File: config.mk
export PLATFORM = ihp-sg13g2
export DESIGN_NAME = switch_cpu_core
export DESIGN_NICKNAME = d
export VERILOG_FILES = /design/src/rtl/switch_cpu_pkg.sv /design/src/rtl/sw_sync.sv /design/src/rtl/switch_cpu_core.sv
export SDC_FILE = /design/constraint.sdc
export NUM_CORES = 1
export LEC_CHECK = 0
export BUFFER_PORTS_ARGS = -buffer_cell sg13g2_buf_2
export CAP_MARGIN = 5
export CORE_MARGIN = 20
export CORE_UTILIZATION = 50
export CTS_BUF_LIST = sg13g2_buf_8
export CTS_CLUSTER_SIZE = 6
export DETAILED_ROUTE_END_ITERATION = 6
export PLACE_DENSITY = 0.74
export SYNTH_ARGS = -nofsm -noshare
export SYNTH_HDL_FRONTEND = slang
export SYNTH_HIERARCHICAL = 1
export SYNTH_SLANG_ARGS = --single-unit
File: constraint.sdc
create_clock -name clock -period 2.35 [get_ports clock]
set_input_delay 0.235 -clock clock [delete_from_list [all_inputs] [get_ports clock]]
set_output_delay 0.235 -clock clock [all_outputs]
set_load 0.03 [all_outputs]
File: src/rtl/switch_cpu_pkg.sv
// Shared opcode constants and FSM state encoding
// for the switch-driven accumulator core.
package switch_cpu_pkg;

    localparam logic [3:0] OP_NOP  = 4'd0;
    localparam logic [3:0] OP_LOAD = 4'd1;
    localparam logic [3:0] OP_ADD  = 4'd2;
    localparam logic [3:0] OP_SUB  = 4'd3;
    localparam logic [3:0] OP_AND  = 4'd4;
    localparam logic [3:0] OP_OR   = 4'd5;
    localparam logic [3:0] OP_XOR  = 4'd6;
    localparam logic [3:0] OP_NOT  = 4'd7;
    localparam logic [3:0] OP_SHL  = 4'd8;
    localparam logic [3:0] OP_SHR  = 4'd9;
    localparam logic [3:0] OP_MUL  = 4'd10;
    localparam logic [3:0] OP_CLR  = 4'd11;

    typedef enum logic [1:0] {
        S_IDLE = 2'd0,
        S_MUL  = 2'd1,
        S_DONE = 2'd2
    } state_e;

endpackage

File: src/rtl/sw_sync.sv
// Two-flop synchronizer bringing the raw switch
// levels into the clock domain.
module sw_sync #(
    parameter int NUM_SW = 4
) (
    input  logic              clock,
    input  logic              reset_n,
    input  logic [NUM_SW-1:0] d,
    output logic [NUM_SW-1:0] q
);

    logic [NUM_SW-1:0] meta_q;
    logic [NUM_SW-1:0] sync_q;

    always_ff @(posedge clock or negedge reset_n) begin
        if (!reset_n) begin
            meta_q <= '0;
            sync_q <= '0;
        end else begin
            meta_q <= d;
            sync_q <= meta_q;
        end
    end

    assign q = sync_q;

endmodule

File: src/rtl/switch_cpu_core.sv
// Accumulator core: single-cycle ALU ops plus a
// shift-add multiplier, operand B from the switches.
module switch_cpu_core
    import switch_cpu_pkg::*;
#(
    parameter int WIDTH  = 8,
    parameter int NUM_SW = 4
) (
    input  logic              clock,
    input  logic              reset_n,
    input  logic [NUM_SW-1:0] sw,
    input  logic [3:0]        operation,
    input  logic              enable,
    output logic [WIDTH-1:0]  out,
    output logic              valid,
    output logic              busy,
    output logic              zero,
    output logic              carry
);

    localparam int CW = $clog2(WIDTH);

    logic [NUM_SW-1:0]  sw_s;
    logic [WIDTH-1:0]   b;
    state_e             state_q, state_d;
    logic [WIDTH-1:0]   acc_q, acc_d;
    logic               zero_q, zero_d;
    logic               carry_q, carry_d;
    logic [CW-1:0]      cnt_q, cnt_d;
    logic [2*WIDTH-1:0] mcand_q, mcand_d;
    logic [2*WIDTH-1:0] prod_q, prod_d;
    logic [WIDTH-1:0]   mplier_q, mplier_d;
    logic [2*WIDTH-1:0] sum;
    logic [WIDTH-1:0]   alu_res;
    logic               alu_c;
    logic [WIDTH:0]     ext;

    sw_sync #(.NUM_SW(NUM_SW)) u_sync (
        .clock  (clock),
        .reset_n(reset_n),
        .d      (sw),
        .q      (sw_s)
    );

    assign b = WIDTH'(sw_s);

    always_comb begin
        alu_res = acc_q;
        alu_c   = 1'b0;
        ext     = '0;
        unique case (operation)
            OP_LOAD: alu_res = b;
            OP_ADD: begin
                ext     = {1'b0, acc_q} + {1'b0, b};
                alu_res = ext[WIDTH-1:0];
                alu_c   = ext[WIDTH];
            end
            OP_SUB: begin
                ext     = {1'b0, acc_q} - {1'b0, b};
                alu_res = ext[WIDTH-1:0];
                alu_c   = ext[WIDTH];
            end
            OP_AND: alu_res = acc_q & b;
            OP_OR:  alu_res = acc_q | b;
            OP_XOR: alu_res = acc_q ^ b;
            OP_NOT: alu_res = ~acc_q;
            OP_SHL: begin
                alu_res = acc_q << 1;
                alu_c   = acc_q[WIDTH-1];
            end
            OP_SHR: begin
                alu_res = acc_q >> 1;
                alu_c   = acc_q[0];
            end
            OP_CLR: alu_res = '0;
            default: ;
        endcase
    end

    assign sum = prod_q + (mplier_q[0] ? mcand_q : '0);

    always_comb begin
        state_d  = state_q;
        acc_d    = acc_q;
        zero_d   = zero_q;
        carry_d  = carry_q;
        cnt_d    = cnt_q;
        mcand_d  = mcand_q;
        mplier_d = mplier_q;
        prod_d   = prod_q;
        unique case (state_q)
            S_IDLE: begin
                if (enable) begin
                    if (operation == OP_MUL) begin
                        state_d  = S_MUL;
                        cnt_d    = '0;
                        mcand_d  = {{WIDTH{1'b0}}, acc_q};
                        mplier_d = b;
                        prod_d   = '0;
                    end else begin
                        state_d = S_DONE;
                        acc_d   = alu_res;
                        carry_d = alu_c;
                        zero_d  = (alu_res == '0);
                    end
                end
            end
            S_MUL: begin
                prod_d   = sum;
                mcand_d  = mcand_q << 1;
                mplier_d = mplier_q >> 1;
                cnt_d    = cnt_q + 1'b1;
                // Last multiplier bit: commit low half, flag lost high bits
                if (cnt_q == CW'(WIDTH - 1)) begin
                    state_d = S_DONE;
                    acc_d   = sum[WIDTH-1:0];
                    carry_d = |sum[2*WIDTH-1:WIDTH];
                    zero_d  = (sum[WIDTH-1:0] == '0);
                end
            end
            S_DONE:  state_d = S_IDLE;
            default: state_d = S_IDLE;
        endcase
    end

    always_ff @(posedge clock or negedge reset_n) begin
        if (!reset_n) begin
            state_q  <= S_IDLE;
            acc_q    <= '0;
            zero_q   <= 1'b0;
            carry_q  <= 1'b0;
            cnt_q    <= '0;
            mcand_q  <= '0;
            mplier_q <= '0;
            prod_q   <= '0;
        end else begin
            state_q  <= state_d;
            acc_q    <= acc_d;
            zero_q   <= zero_d;
            carry_q  <= carry_d;
            cnt_q    <= cnt_d;
            mcand_q  <= mcand_d;
            mplier_q <= mplier_d;
            prod_q   <= prod_d;
        end
    end

    assign out   = acc_q;
    assign valid = (state_q == S_DONE);
    assign busy  = (state_q == S_MUL);
    assign zero  = zero_q;
    assign carry = carry_q;

endmodule
# Word level (Yosys, flattened, before mapping)
# Index checks and enable logic that the tools add are counted.
# W data, S select, Z words.
[totals]
output_inout_bits = 12
ff_bits = 63
input_bits = 11
[op_classes]
n_addsub = 4
n_mux = 31
reduce_logical = 8
bitwise_logic = 4
eq_ne = 18
[op_table]
columns = ["cell", "n"]
rows = [
  ["$mux W16", 5],
  ["$pmux W8 S10", 1],
  ["$pmux W16 S2", 2],
  ["$mux W8", 5],
  ["$pmux W8 S2", 2],
  ["$add A16 B16 Y16", 1],
  ["$eq A4 B3 Y1 const B", 4],
  ["$eq A4 B4 Y1 const B", 4],
  ["$logic_not A8 Y1", 2],
  ["$add A8 B4 Y9", 1],
  ["$sub A8 B4 Y9", 1],
  ["$and A8 B4 Y8", 1],
  ["$eq A4 B2 Y1 const B", 2],
  ["$not A8 Y8", 1],
  ["$or A8 B4 Y8", 1],
  ["$reduce_or A8 Y1", 1],
  ["$xor A8 B4 Y8", 1],
  ["$mux W1", 6],
  ["$mux W2", 3],
  ["$mux W3", 2],
  ["$ne A2 B2 Y1 const B", 3],
  ["$pmux W3 S2", 1],
  ["$eq A4 B1 Y1 const B", 1],
  ["$pmux W1 S2", 2],
  ["other kinds (12)", 12],
]

# Longest topological paths before layout
# Gate-level depths: netlist (run 1).
[depth]
ltp_word = 6
depth_mapped = 13
depth_no_buf = 11

# Modules after synthesis
# Netlist (run 1), hierarchy kept.
[modules_own_cells]
columns = ["module", "instances", "area_each_um2", "cells_per_inst"]
rows = [
  ["switch_cpu_core", 1, 8191.4, 647],
  ["sw_sync", 1, 391.9, 8],
]

# Worst setup path before layout (run 1)
# No wires, ideal clock.
[synth_timing]
kind = "register to register"
startpoint = "reg prod_q[2]"
endpoint = "reg carry_q (netlist: carry)"
path_stages_with_launch = 14
setup_time_ns = 0.126
arrival_time_ns = 1.796
path_slack_ns = 0.429
n_path_buf = 2
synth_period_minus_slack_ns = 1.921
path_cell_list = "dfrbpq_1 buf_8 a21o_1 a21oi_2 nand4_1 a221oi_1 buf_4 or2_2 a221oi_1 or3_1 a221oi_1 xnor2_1 and4_1 a21oi_2"
[synth_between]
elab_chain_cells = 4
[synth_lines]
columns = ["element", "line", "text"]
rows = [
  ["start: declaration", "switch_cpu_core.sv:31", "logic [2*WIDTH-1:0] prod_q, prod_d;"],
  ["start signal: assignment", "switch_cpu_core.sv:144", "prod_q <= prod_d;"],
  ["$add A16 B16 Y16", "switch_cpu_core.sv:80", "assign sum = prod_q + (mplier_q[0] ? mcand_q : '0);"],
  ["$reduce_or A8 Y1", "switch_cpu_core.sv:117", "carry_d = |sum[2*WIDTH-1:WIDTH];"],
  ["$mux W1", "switch_cpu_core.sv:114", "if (cnt_q == CW'(WIDTH - 1)) begin"],
  ["$pmux W1 S2", "switch_cpu_core.sv:91", "unique case (state_q)"],
  ["end signal: assignment", "switch_cpu_core.sv:140", "carry_q <= carry_d;"],
  ["end: declaration", "switch_cpu_core.sv:28", "logic carry_q, carry_d;"],
]
# No other way between the ends. The select of a mux whose other input is x is not followed.
# A chain may end at the register's enable or synchronous reset.

# Worst setup path after layout (run 1)
[layout_timing]
startpoint = "reg prod_q[1]"
endpoint = "reg carry_q (netlist: carry)"
# The elaborated chain is that of the path after synthesis.

==> impl_metrics.py, run 1 <==
metrics = {
    "status": {
        "run_status": "finished, violations left",
        "violations": "fanout limit",
    },
    "placed_design": {
        "gp_congestion": 0.510,
        "pre_cts_ws_ns": 0.131,
        "numPortBuffers": 22,
        "place.detailed.hpwl_um": 13300,
    },
    "route": {
        "totalWireLength_um": 17300,
        "drtIter0Drc": 272,
        "wl_metal4_um": 561,
        "wl_per_cell_um": 24.7,
        "drc": 0,
        "avgViaCountPerCell": 6.83,
        "metal3RoutedLength_um": 8410,
        "drt_pass1_iterations": 4,
        "vias": 4779,
        "wl_metal2_um": 8310,
        "detail-route-antenna-nets": 0,
    },
    "global_route": {
        "grt_max_degree": 17,
        "grt_overflow_total": 0,
        "grt_first_pass_wirelength_um": 28800,
        "number_of_global_route_vias_before_repair": 4724,
        "globalRouteTotalUtil": 0.0840,
        "initial_antenna_violation_count": 0,
    },
    "timing": {
        "number_of_slew_limit_violations_in_the_final_report": 0,
        "fin_hold_ws_ns": 0.0967,
        "finalHoldViolCount": 0,
        "grt_setup_unrepaired": "false",
        "worst-slew-pin-transition_ns": 0.414,
        "worst_slack_ns": 0.201,
        "worst_slew_margin_rel": 0.835,
        "final.setup_skew_ns": 0.00533,
        "final.setup.tns_ns": 0,
        "setup_viol": 0,
        "period_minus_slack_ns": 2.15,
        "drv_fanout": 1,
        "fin_crit_sh": 0.914,
        "max_freq_ghz": 0.465,
    },
    "layout": {
        "final_layout_size_suffix_gt1_frac": 0.0743,
        "area.growth.synth_to_final_pct": 5.26,
        "layout.nets": 708,
        "n_antenna_cell": 0,
    },
    "synthesis": {
        "avgSynthCellArea_um2": 13.1,
        "yosysUniqueCellTypes": 35,
        "synth-main-ff-cell": "sg13g2_dfrbpq_1",
        "netlist_instances": 655,
        "synthesis.area_um2": 8580,
        "synth_common_cells": "77 x sg13g2_nor2_1, 77 x sg13g2_o21ai_1, 60 x sg13g2_nand2_1, 59 x sg13g2_dfrbpq_1, 51 x sg13g2_nand3_1",
        "yosysSeqAreaShare": 0.337,
        "synth_fp_nets": 666,
        "ys_top_cells_by_area": "sg13g2_dfrbpq_1 34%, sg13g2_o21ai_1 8.1%, sg13g2_nor2_1 6.5%, sg13g2_nand3_1 5.4%, sg13g2_a21oi_1 5.2%",
        "synth_largest_type_area_fraction": 0.337,
        "post-synth-top-area-cell": "sg13g2_dfrbpq_1",
        "ys_ff_latch": 59,
        "synth_warnings": 4,
    },
    "power_and_ir_drop": {
        "ir_drop_uv": 22400,
        "static_leakage_power_uw": 0.490,
        "powerDensity_nw_per_um2": 473,
    },
    "floorplanning": {
        "well_tap_count": 0,
        "row_count": 33,
        "die_area_um2": 29200,
        "floorplan.core_area_um2": 16300,
        "die-width_um": 171,
        "ioPinCount": 23,
        "initial_utilization": 0.527,
        "fp.dieH_um": 171,
    },
    "critical_path": {
        "setup.worst_path.start_class": "flop",
        "worst-r2r-cell-count": 12,
        "critical_path_arrival_ns": 2.25,
        "cp.required_ns": 2.45,
        "worst-path-max-fanout": 8,
        "worst-setup-path-type": "reg2reg",
        "worst_setup_path_end_kind": "flop",
    },
    "clocking": {
        "clock_path_buffers": 2,
        "cts-hold-fix-buffers": 0,
        "cts-buffers-inserted": 17,
        "cts.clk_slew.worst_paths_ns": 0.03,
        "clock_tree.root_cell": "sg13g2_buf_8",
        "cts_tree": "done",
        "clkSinkCount": 59,
        "cts.repair.resized": 0,
        "clock_tree.htree_level_count": 4,
        "clock_latency_ns": 0.22,
    },
    "run": {
        "maximum_capacitance_violations": 0,
    },
    "hold_path": {
        "worstHoldPathCells": 1,
        "hold_class": "in2reg",
    },
}
==> stage by stage <==
stage / utilization / area (µm²) / instances / power [µW]
6_report: 0.555 / 9040 / 700 / 4270
2_1_floorplan: - / 8580 / 655 / 3160
3_5_place_dp: 0.528 / 8590 / 676 / 3420
5_1_grt: 0.555 / 9040 / 700 / 4520
4_1_cts: 0.554 / 9020 / 698 / 4260
3_3_place_gp: 0.528 / 8590 / 676 / 3370
==> cells in the final DEF, fill, tap and decap left out <==
master,instances
sg13g2_and4_1,2
sg13g2_and4_2,1
sg13g2_inv_1,44
sg13g2_nor2b_1,8
sg13g2_xor2_1,9
sg13g2_nor3_1,21
sg13g2_nand2_1,60
sg13g2_inv_2,1
sg13g2_nor4_1,2
sg13g2_or3_2,2
sg13g2_nand3b_1,2
sg13g2_or2_2,2
sg13g2_dfrbpq_1,59
sg13g2_mux2_1,9
sg13g2_a21oi_2,2
sg13g2_or3_1,5
sg13g2_a21oi_1,49
sg13g2_buf_4,2
sg13g2_nand4_1,3
sg13g2_buf_1,58
sg13g2_nor2_1,77
sg13g2_or4_2,1
sg13g2_nand3_1,51
sg13g2_buf_2,24
sg13g2_o21ai_1,77
sg13g2_nand2b_1,8
sg13g2_or4_1,1
sg13g2_buf_8,17
sg13g2_and3_1,3
sg13g2_a21o_1,16
sg13g2_or2_1,5
sg13g2_xnor2_1,24
sg13g2_a221oi_1,25
sg13g2_a22oi_1,17
sg13g2_and2_1,13
==> worst max-delay path: stages, from the launching register on <==
cell and delay [ns]:
sg13g2_dfrbpq_1 0.23, sg13g2_a22oi_1 0.10, sg13g2_or4_2 0.23, sg13g2_a221oi_1 0.17, sg13g2_a221oi_1 0.07, sg13g2_buf_1 0.16, sg13g2_or3_2 0.21, sg13g2_a221oi_1 0.19
sg13g2_nor3_1 0.07, sg13g2_a221oi_1 0.18, sg13g2_xnor2_1 0.15, sg13g2_and4_1 0.20, sg13g2_a21oi_2 0.06
==> power breakdown <==
| group | internal (µW) | switching [µW] | total (µW) |
|---|---|---|---|
| Clock | 531 | 298 | 829 |
| Sequential | 1800 | 288 | 2090 |
| Combinational | 523 | 828 | 1350 |
| Total | 2860 | 1410 | 4270 |
==> layer usage <==
metal,vias up,part of all wire,GRT usage
Metal5,-,0,0
Metal4,2,0.032,0
Metal3,139,0.49,0.140
Metal2,2229,0.48,0.203
Metal1,2409,-,-
==> logic make-up after synthesis <==
logic type	Yosys count	synth area share
multiplexers	9	0.0190
XOR/XNOR	33	0.0558
flip-flops	59	0.337
buffers and inverters	101	0.101
AO/OA/AOI/OAI	186	0.224
AND/OR/NAND/NOR	267	0.264
==> state kept, by name, indices dropped and copies added (netlist names) <==
name	cells
state_q	2
u_sync/meta_q	4
zero	1
mplier_q	4
out	8
prod_q	16
carry	1
cnt_q	3
u_sync/q	4
mcand_q	16
==> final timing paths <==
path / startpoint / to / slack (ns)
min: sw[2] / u_sync/meta_q[2] / 0.1
min reg2reg: u_sync/meta_q[2] / u_sync/q[2] / 0.19
max in group asynchronous: reset_n / cnt_q[1] / 1.45
max: prod_q[1] / carry / 0.20
max reg2reg: prod_q[1] / carry / 0.20
min in group asynchronous: reset_n / mcand_q[12] / 0.24
==> repair_timing <==
| item | 4_1_cts | 5_1_grt |
|---|---|---|
| hold endpoints to repair | 0 | 0 |
| setup endpoints to repair | 0 | 1 |
| setup buffers | 0 | 2 |
==> layout make-up <==
cell class / instances / area [µm²]
fillers: 955 / 7250
multi-input cells: 495 / 4830
clock buffers: 17 / 401
clock inverters: 5 / 27.2
inverters: 40 / 220
repair buffers: 84 / 668
flip-flops and latches: 59 / 2890
No activity file was read; power rests on OpenSTA's default activity.
==> inputs of run 2 (changes only) <==
- CELL_PAD_IN_SITES_DETAIL_PLACEMENT: default -> 0
- CELL_PAD_IN_SITES_GLOBAL_PLACEMENT: default -> 2
- CORE_UTILIZATION: 50 -> 41
- PLACE_DENSITY: 0.74 -> 0.9
==> run 2 against run 1 <==
  * The flow still finishes with violations (fanout limit)
  * Critical endpoint unchanged
  * Flip-flop and latch count unchanged
  * Combinational power hardly changed
  * Routed wire length increased by 3.8%
==> impl_metrics.py, run 2 (synthesis gave the netlist of run 1 again) <==
metrics = {
    "critical_path": {
        "worst_setup_path_end_kind": "flop",
        "worst-setup-path-type": "reg2reg",
        "critical_path_arrival_ns": 2.39,
        "timing.critical_path.cells": "a21o_1 > a21oi_2 > nand4_1 > buf_1 > buf_1 > buf_1 > a21oi_1 > o21ai_1 > a221oi_1 > nand2b_1 > nand4_1 > nor3_1 > and4_1 > a21oi_2",
        "worst-path-max-fanout": 6,
        "critical_path.most_common_cell": "sg13g2_buf_1",
        "critical-path-top-delay-family": "simple AND/OR/NAND/NOR gates",
        "largest_stage_delay_on_the_critical_path_ns": 0.26,
        "slowest_stage": "sg13g2_nand4_1",
        "timing.critical_path.buf_inv": 3,
        "setup.worst_path.start_class": "flop",
        "cp.required_ns": 2.45,
    },
    "floorplanning": {
        "well_tap_count": 0,
        "fp.dieH_um": 185,
        "row_count": 37,
        "floorplan.core_area_um2": 20200,
        "die_area_um2": 34100,
        "die-width_um": 185,
        "initial_utilization": 0.425,
        "ioPinCount": 23,
    },
    "route": {
        "wl_per_cell_um": 25.6,
        "drt_pass1_iterations": 4,
        "avgViaCountPerCell": 6.63,
        "drtIter0Drc": 307,
        "vias": 4646,
        "totalWireLength_um": 17900,
        "drc": 0,
        "detail-route-antenna-nets": 0,
    },
    "clocking": {
        "cts.clk_slew.worst_paths_ns": 0.03,
        "clkSinkCount": 59,
        "clock_path_buffers": 2,
        "clock_latency_ns": 0.22,
        "clock_tree.root_cell": "sg13g2_buf_8",
        "cts_tree": "done",
        "clock_tree.htree_level_count": 4,
        "cts-buffers-inserted": 17,
    },
    "placed_design": {
        "place_inst": 675,
        "numPortBuffers": 22,
        "place.detailed.hpwl_um": 13800,
        "gp_congestion": 0.496,
        "detailed_place.area_um2": 8570,
    },
    "layout": {
        "layout.nets": 709,
        "area_taken_by_multi_input_logic_gates_um2": 4830,
        "fin_util": 0.447,
        "n_antenna_cell": 0,
        "final_layout_size_suffix_gt1_frac": 0.0756,
        "final_cell_mix": "77 x sg13g2_nor2_1, 77 x sg13g2_o21ai_1, 60 x sg13g2_nand2_1",
        "register_area_um2": 2890,
        "post-route-cell-area_um2": 9030,
        "instances_no_fill": 701,
        "area.growth.synth_to_final_pct": 5.24,
        "filler_cell_count": 1280,
    },
    "power_and_ir_drop": {
        "ir_drop_uv": 6500,
        "static_leakage_power_uw": 0.731,
        "powerDensity_nw_per_um2": 475,
    },
    "global_route": {
        "grt_util_metal2": 0.162,
        "grt_first_pass_wirelength_um": 28800,
        "grt_max_degree": 17,
        "grt_most_used_layer": "Metal2",
        "globalRouteTotalUtil": 0.0719,
        "grt_overflow_total": 0,
        "number_of_global_route_vias_before_repair": 4708,
        "groute.layer.metal3.usage": 0.127,
        "initial_antenna_violation_count": 0,
        "gr-usage-metal4": 0.00173,
    },
    "timing": {
        "period_minus_slack_ns": 2.29,
        "fin_hold_ws_ns": 0.0998,
        "setup_viol": 0,
        "final.setup_skew_ns": 0.00545,
        "fin_crit_sh": 0.973,
        "worst_slew_margin_rel": 0.865,
        "final.setup.tns_ns": 0,
        "drv_fanout": 1,
        "worst-slew-pin-transition_ns": 0.338,
        "max_freq_ghz": 0.437,
        "finalHoldViolCount": 0,
        "number_of_slew_limit_violations_in_the_final_report": 0,
    },
    "status": {
        "violations": "fanout limit",
        "run_status": "finished, violations left",
    },
    "hold_path": {
        "hold_class": "in2reg",
    },
    "run": {
        "maximum_capacitance_violations": 0,
    },
}
run 2: final cells by class:
type,count,share of cell area
Multi-Input combinational cell,495,0.535
Clock inverter,5,0.00301
Clock buffer,17,0.0444
Timing Repair Buffer,85,0.0737
Sequential cell,59,0.320
Inverter,40,0.0243
run 2: path summary, 6_finish.rpt:
path,to,slack [ns],from,cells after the start
setup / recovery,carry,0.06,prod_q[2],14
hold / removal,u_sync/meta_q[3],0.1,sw[3],1
setup reg to reg,carry,0.06,prod_q[2],14
hold reg to reg,u_sync/q[3],0.19,u_sync/meta_q[3],0
max in group asynchronous,prod_q[5],1.39,reset_n,4
min in group asynchronous,mcand_q[13],0.25,reset_n,1
run 2: stage by stage:
| stage | worst slack (ns) | power (µW) |
|---|---|---|
| after floorplan | 0.429 | 3160 |
| after global placement | 0.247 | 3400 |
| after detailed placement | 0.149 | 3420 |
| after CTS | 0.120 | 4270 |
| after global routing | -0.0303 | 4530 |
| final | 0.0623 | 4290 |
run 2: timing repair:
item | CTS | global route
hold buffers | 0 | 0
endpoints found under the setup margin | 0 | 2
resized for setup | 0 | 1
hold endpoints to repair | 0 | 0
setup buffers | 0 | 4
run 2: worst register-to-register path, delay by kind of cell, from the launching register on:
family                 cells  stage delay, ns
AOI/OAI and AO/OA          6            0.76
buffers and inverters      3            0.31
DFF                        1            0.22
and+or+nand+nor            5            0.89
run 2: power by group:
part / internal [µW] / switching (µW)
Combinational: 528 / 842
Clock: 531 / 310
Sequential: 1800 / 273
Total: 2860 / 1430
run 2: layer usage:
metal | routed length, µm | up-vias | share of wire
Metal1 | - | 2403 | -
Metal2 | 8510 | 2149 | 0.47
Metal3 | 8860 | 94 | 0.49
Metal4 | 556 | 0 | 0.031
Metal5 | 0 | - | 0
==> inputs of run 3 (changes only) <==
- CORE_UTILIZATION: 41 -> 44
- PLACE_DENSITY: 0.9 -> 0.95
- clock period: 2.35 -> 2.8 ns (I/O delays scaled with it)
==> run 3 against run 2 <==
  * The run still ends with fanout limit unresolved
  * Critical path type unchanged
  * Die area decreased by 5.4%
  * Critical endpoint unchanged
  * Core utilization grew 2.7 points
  * Fmax shrank 4.2%
  * Sequential power is 16% lower
  * Count of clock-buffer cells in the layout stayed put
  * First-iteration DRC count shrank 12%
  * Non-clock buffer count is 7 lower
  * Via count up 0.26%
  * Routed wire length is 2.7% lower
  * Clock skew about the same
  * Largest power group unchanged
==> impl_metrics.py, run 3 (synthesis gave the netlist of run 1 again) <==
metrics = {
    "power_and_ir_drop": {
        "static_leakage_power_uw": 0.664,
        "powerDensity_nw_per_um2": 397,
        "ir_drop_uv": 14800,
        "total_power_uw": 3570,
    },
    "critical_path": {
        "slowest_stage": "sg13g2_a221oi_1",
        "worst-r2r-cell-count": 12,
        "critical_path_arrival_ns": 2.48,
        "largest_stage_delay_on_the_critical_path_ns": 0.43,
        "worst-path-max-fanout": 6,
        "critical-path-top-delay-family": "compound AO/OA/AOI/OAI gates",
        "critical_path.most_common_cell": "sg13g2_a221oi_1",
        "ff2ff_setup_slack_ns": 0.41,
        "setup.worst_path.start": "prod_q[2]",
        "timing.critical_path.buf_inv": 1,
        "cp.required_ns": 2.89,
        "timing.critical_path.cells": "a21o_1 > a21oi_2 > nand4_1 > a221oi_1 > buf_1 > or2_2 > a221oi_1 > or3_1 > a221oi_1 > xnor2_1 > and4_1 > a21oi_2",
        "critical_path_depth": 12,
        "worstReg2RegStart": "prod_q[2]",
        "worst_setup_path_end_kind": "flop",
        "setup.worst_path.start_class": "flop",
        "worst-setup-path-type": "reg2reg",
    },
    "route": {
        "detail-route-antenna-nets": 0,
        "totalWireLength_um": 17400,
        "drt_pass1_iterations": 4,
        "drc": 0,
        "drtIter0Drc": 270,
        "vias": 4658,
        "wl_per_cell_um": 25.1,
        "avgViaCountPerCell": 6.71,
    },
    "timing": {
        "worst-slew-pin-transition_ns": 0.422,
        "worst_slew_margin_rel": 0.832,
        "setup_viol": 0,
        "period_minus_slack_ns": 2.39,
        "fin_crit_sh": 0.853,
        "number_of_slew_limit_violations_in_the_final_report": 0,
        "grt_setup_unrepaired": "false",
        "max_freq_ghz": 0.419,
        "final.setup_skew_ns": 0.00541,
        "drv_fanout": 1,
        "fin_hold_ws_ns": 0.146,
        "finalHoldViolCount": 0,
        "worst_slack_ns": 0.412,
        "final.setup.tns_ns": 0,
    },
    "hold_path": {
        "worstHoldPathCells": 1,
        "hold_class": "in2reg",
        "holdCritStartpoint": "sw[2]",
    },
    "clocking": {
        "postCtsSetupBuffers": 0,
        "clock_latency_ns": 0.22,
        "cts.clk_slew.worst_paths_ns": 0.03,
        "clock_tree.root_cell": "sg13g2_buf_8",
        "clock_tree.htree_level_count": 4,
        "cts.repair.resized": 0,
        "clkSinkCount": 59,
        "cts-hold-fix-buffers": 0,
        "cts_tree": "done",
        "clock_path_buffers": 2,
        "cts-buffers-inserted": 17,
    },
    "floorplanning": {
        "row_count": 36,
        "die-width_um": 180,
        "well_tap_count": 0,
        "die_area_um2": 32300,
        "floorplan.core_area_um2": 18900,
        "ioPinCount": 23,
        "fp.dieH_um": 180,
        "initial_utilization": 0.453,
    },
    "global_route": {
        "grt_max_degree": 17,
        "initial_antenna_violation_count": 0,
        "number_of_global_route_vias_before_repair": 4618,
        "grt_overflow_total": 0,
        "globalRouteTotalUtil": 0.0757,
        "grt_first_pass_wirelength_um": 28900,
    },
    "placed_design": {
        "gp_congestion": 0.494,
        "place.detailed.hpwl_um": 13600,
        "pre_cts_ws_ns": 0.445,
        "numPortBuffers": 22,
    },
    "run": {
        "maximum_capacitance_violations": 0,
    },
    "layout": {
        "final_cell_mix": "77 x sg13g2_nor2_1, 77 x sg13g2_o21ai_1, 60 x sg13g2_nand2_1",
        "n_antenna_cell": 0,
        "area.growth.synth_to_final_pct": 4.61,
        "final_layout_size_suffix_gt1_frac": 0.0735,
        "layout.nets": 702,
    },
    "status": {
        "violations": "fanout limit",
        "run_status": "finished, violations left",
    },
}
==> run 3: cell types whose count changed in the layout (fill, tap and decap cells not counted), sizes merged <==
cell,previous run,this run
buf,102,95
==> run 3: final cells by class <==
type,instances,area [µm²]
clock buffers,17,401
clock inverters,5,27.2
fillers,1137,9960
inverters,40,220
multi-input cells,495,4830
flip-flops and latches,59,2890
repair buffers,78,611
==> run 3: report_power, final <==
group	switching [µW]	internal (µW)	total [µW]
registers	229	1510	1740
clock network	250	446	696
logic	695	436	1130
==> run 3: path summary, 6_finish.rpt <==
check	to
worst min register to register	u_sync/q[0]
worst min-delay path	u_sync/meta_q[2]
min in group asynchronous	mcand_q[0]
max in group asynchronous	prod_q[7]
worst max register to register	carry
worst max-delay path	carry
==> run 3: layer usage <==
layer,up-vias,global-route usage,wire length [µm]
Metal1,2384,-,-
Metal2,2176,0.189,8890
Metal3,98,0.122,7980
Metal4,0,0,562
Metal5,-,0,0
==> run 3: through the flow <==
| step | utilization | instances | cell area [µm²] |
|---|---|---|---|
| CTS | 0.474 | 694 | 8980 |
| global placement | 0.451 | 672 | 8550 |
| finish | 0.474 | 694 | 8980 |
| detailed placement | 0.451 | 672 | 8550 |
| global route | 0.474 | 694 | 8980 |
| floorplan | - | 655 | 8580 |
==> run 3: worst reg2reg max path: cells and delay by family (launching register included) <==
kind,cells,stage delay [ns]
AND/OR/NAND/NOR,4,0.71
buffers and inverters,1,0.19
flip-flops,1,0.23
XOR/XNOR,1,0.15
AO/OA/AOI/OAI,6,0.99
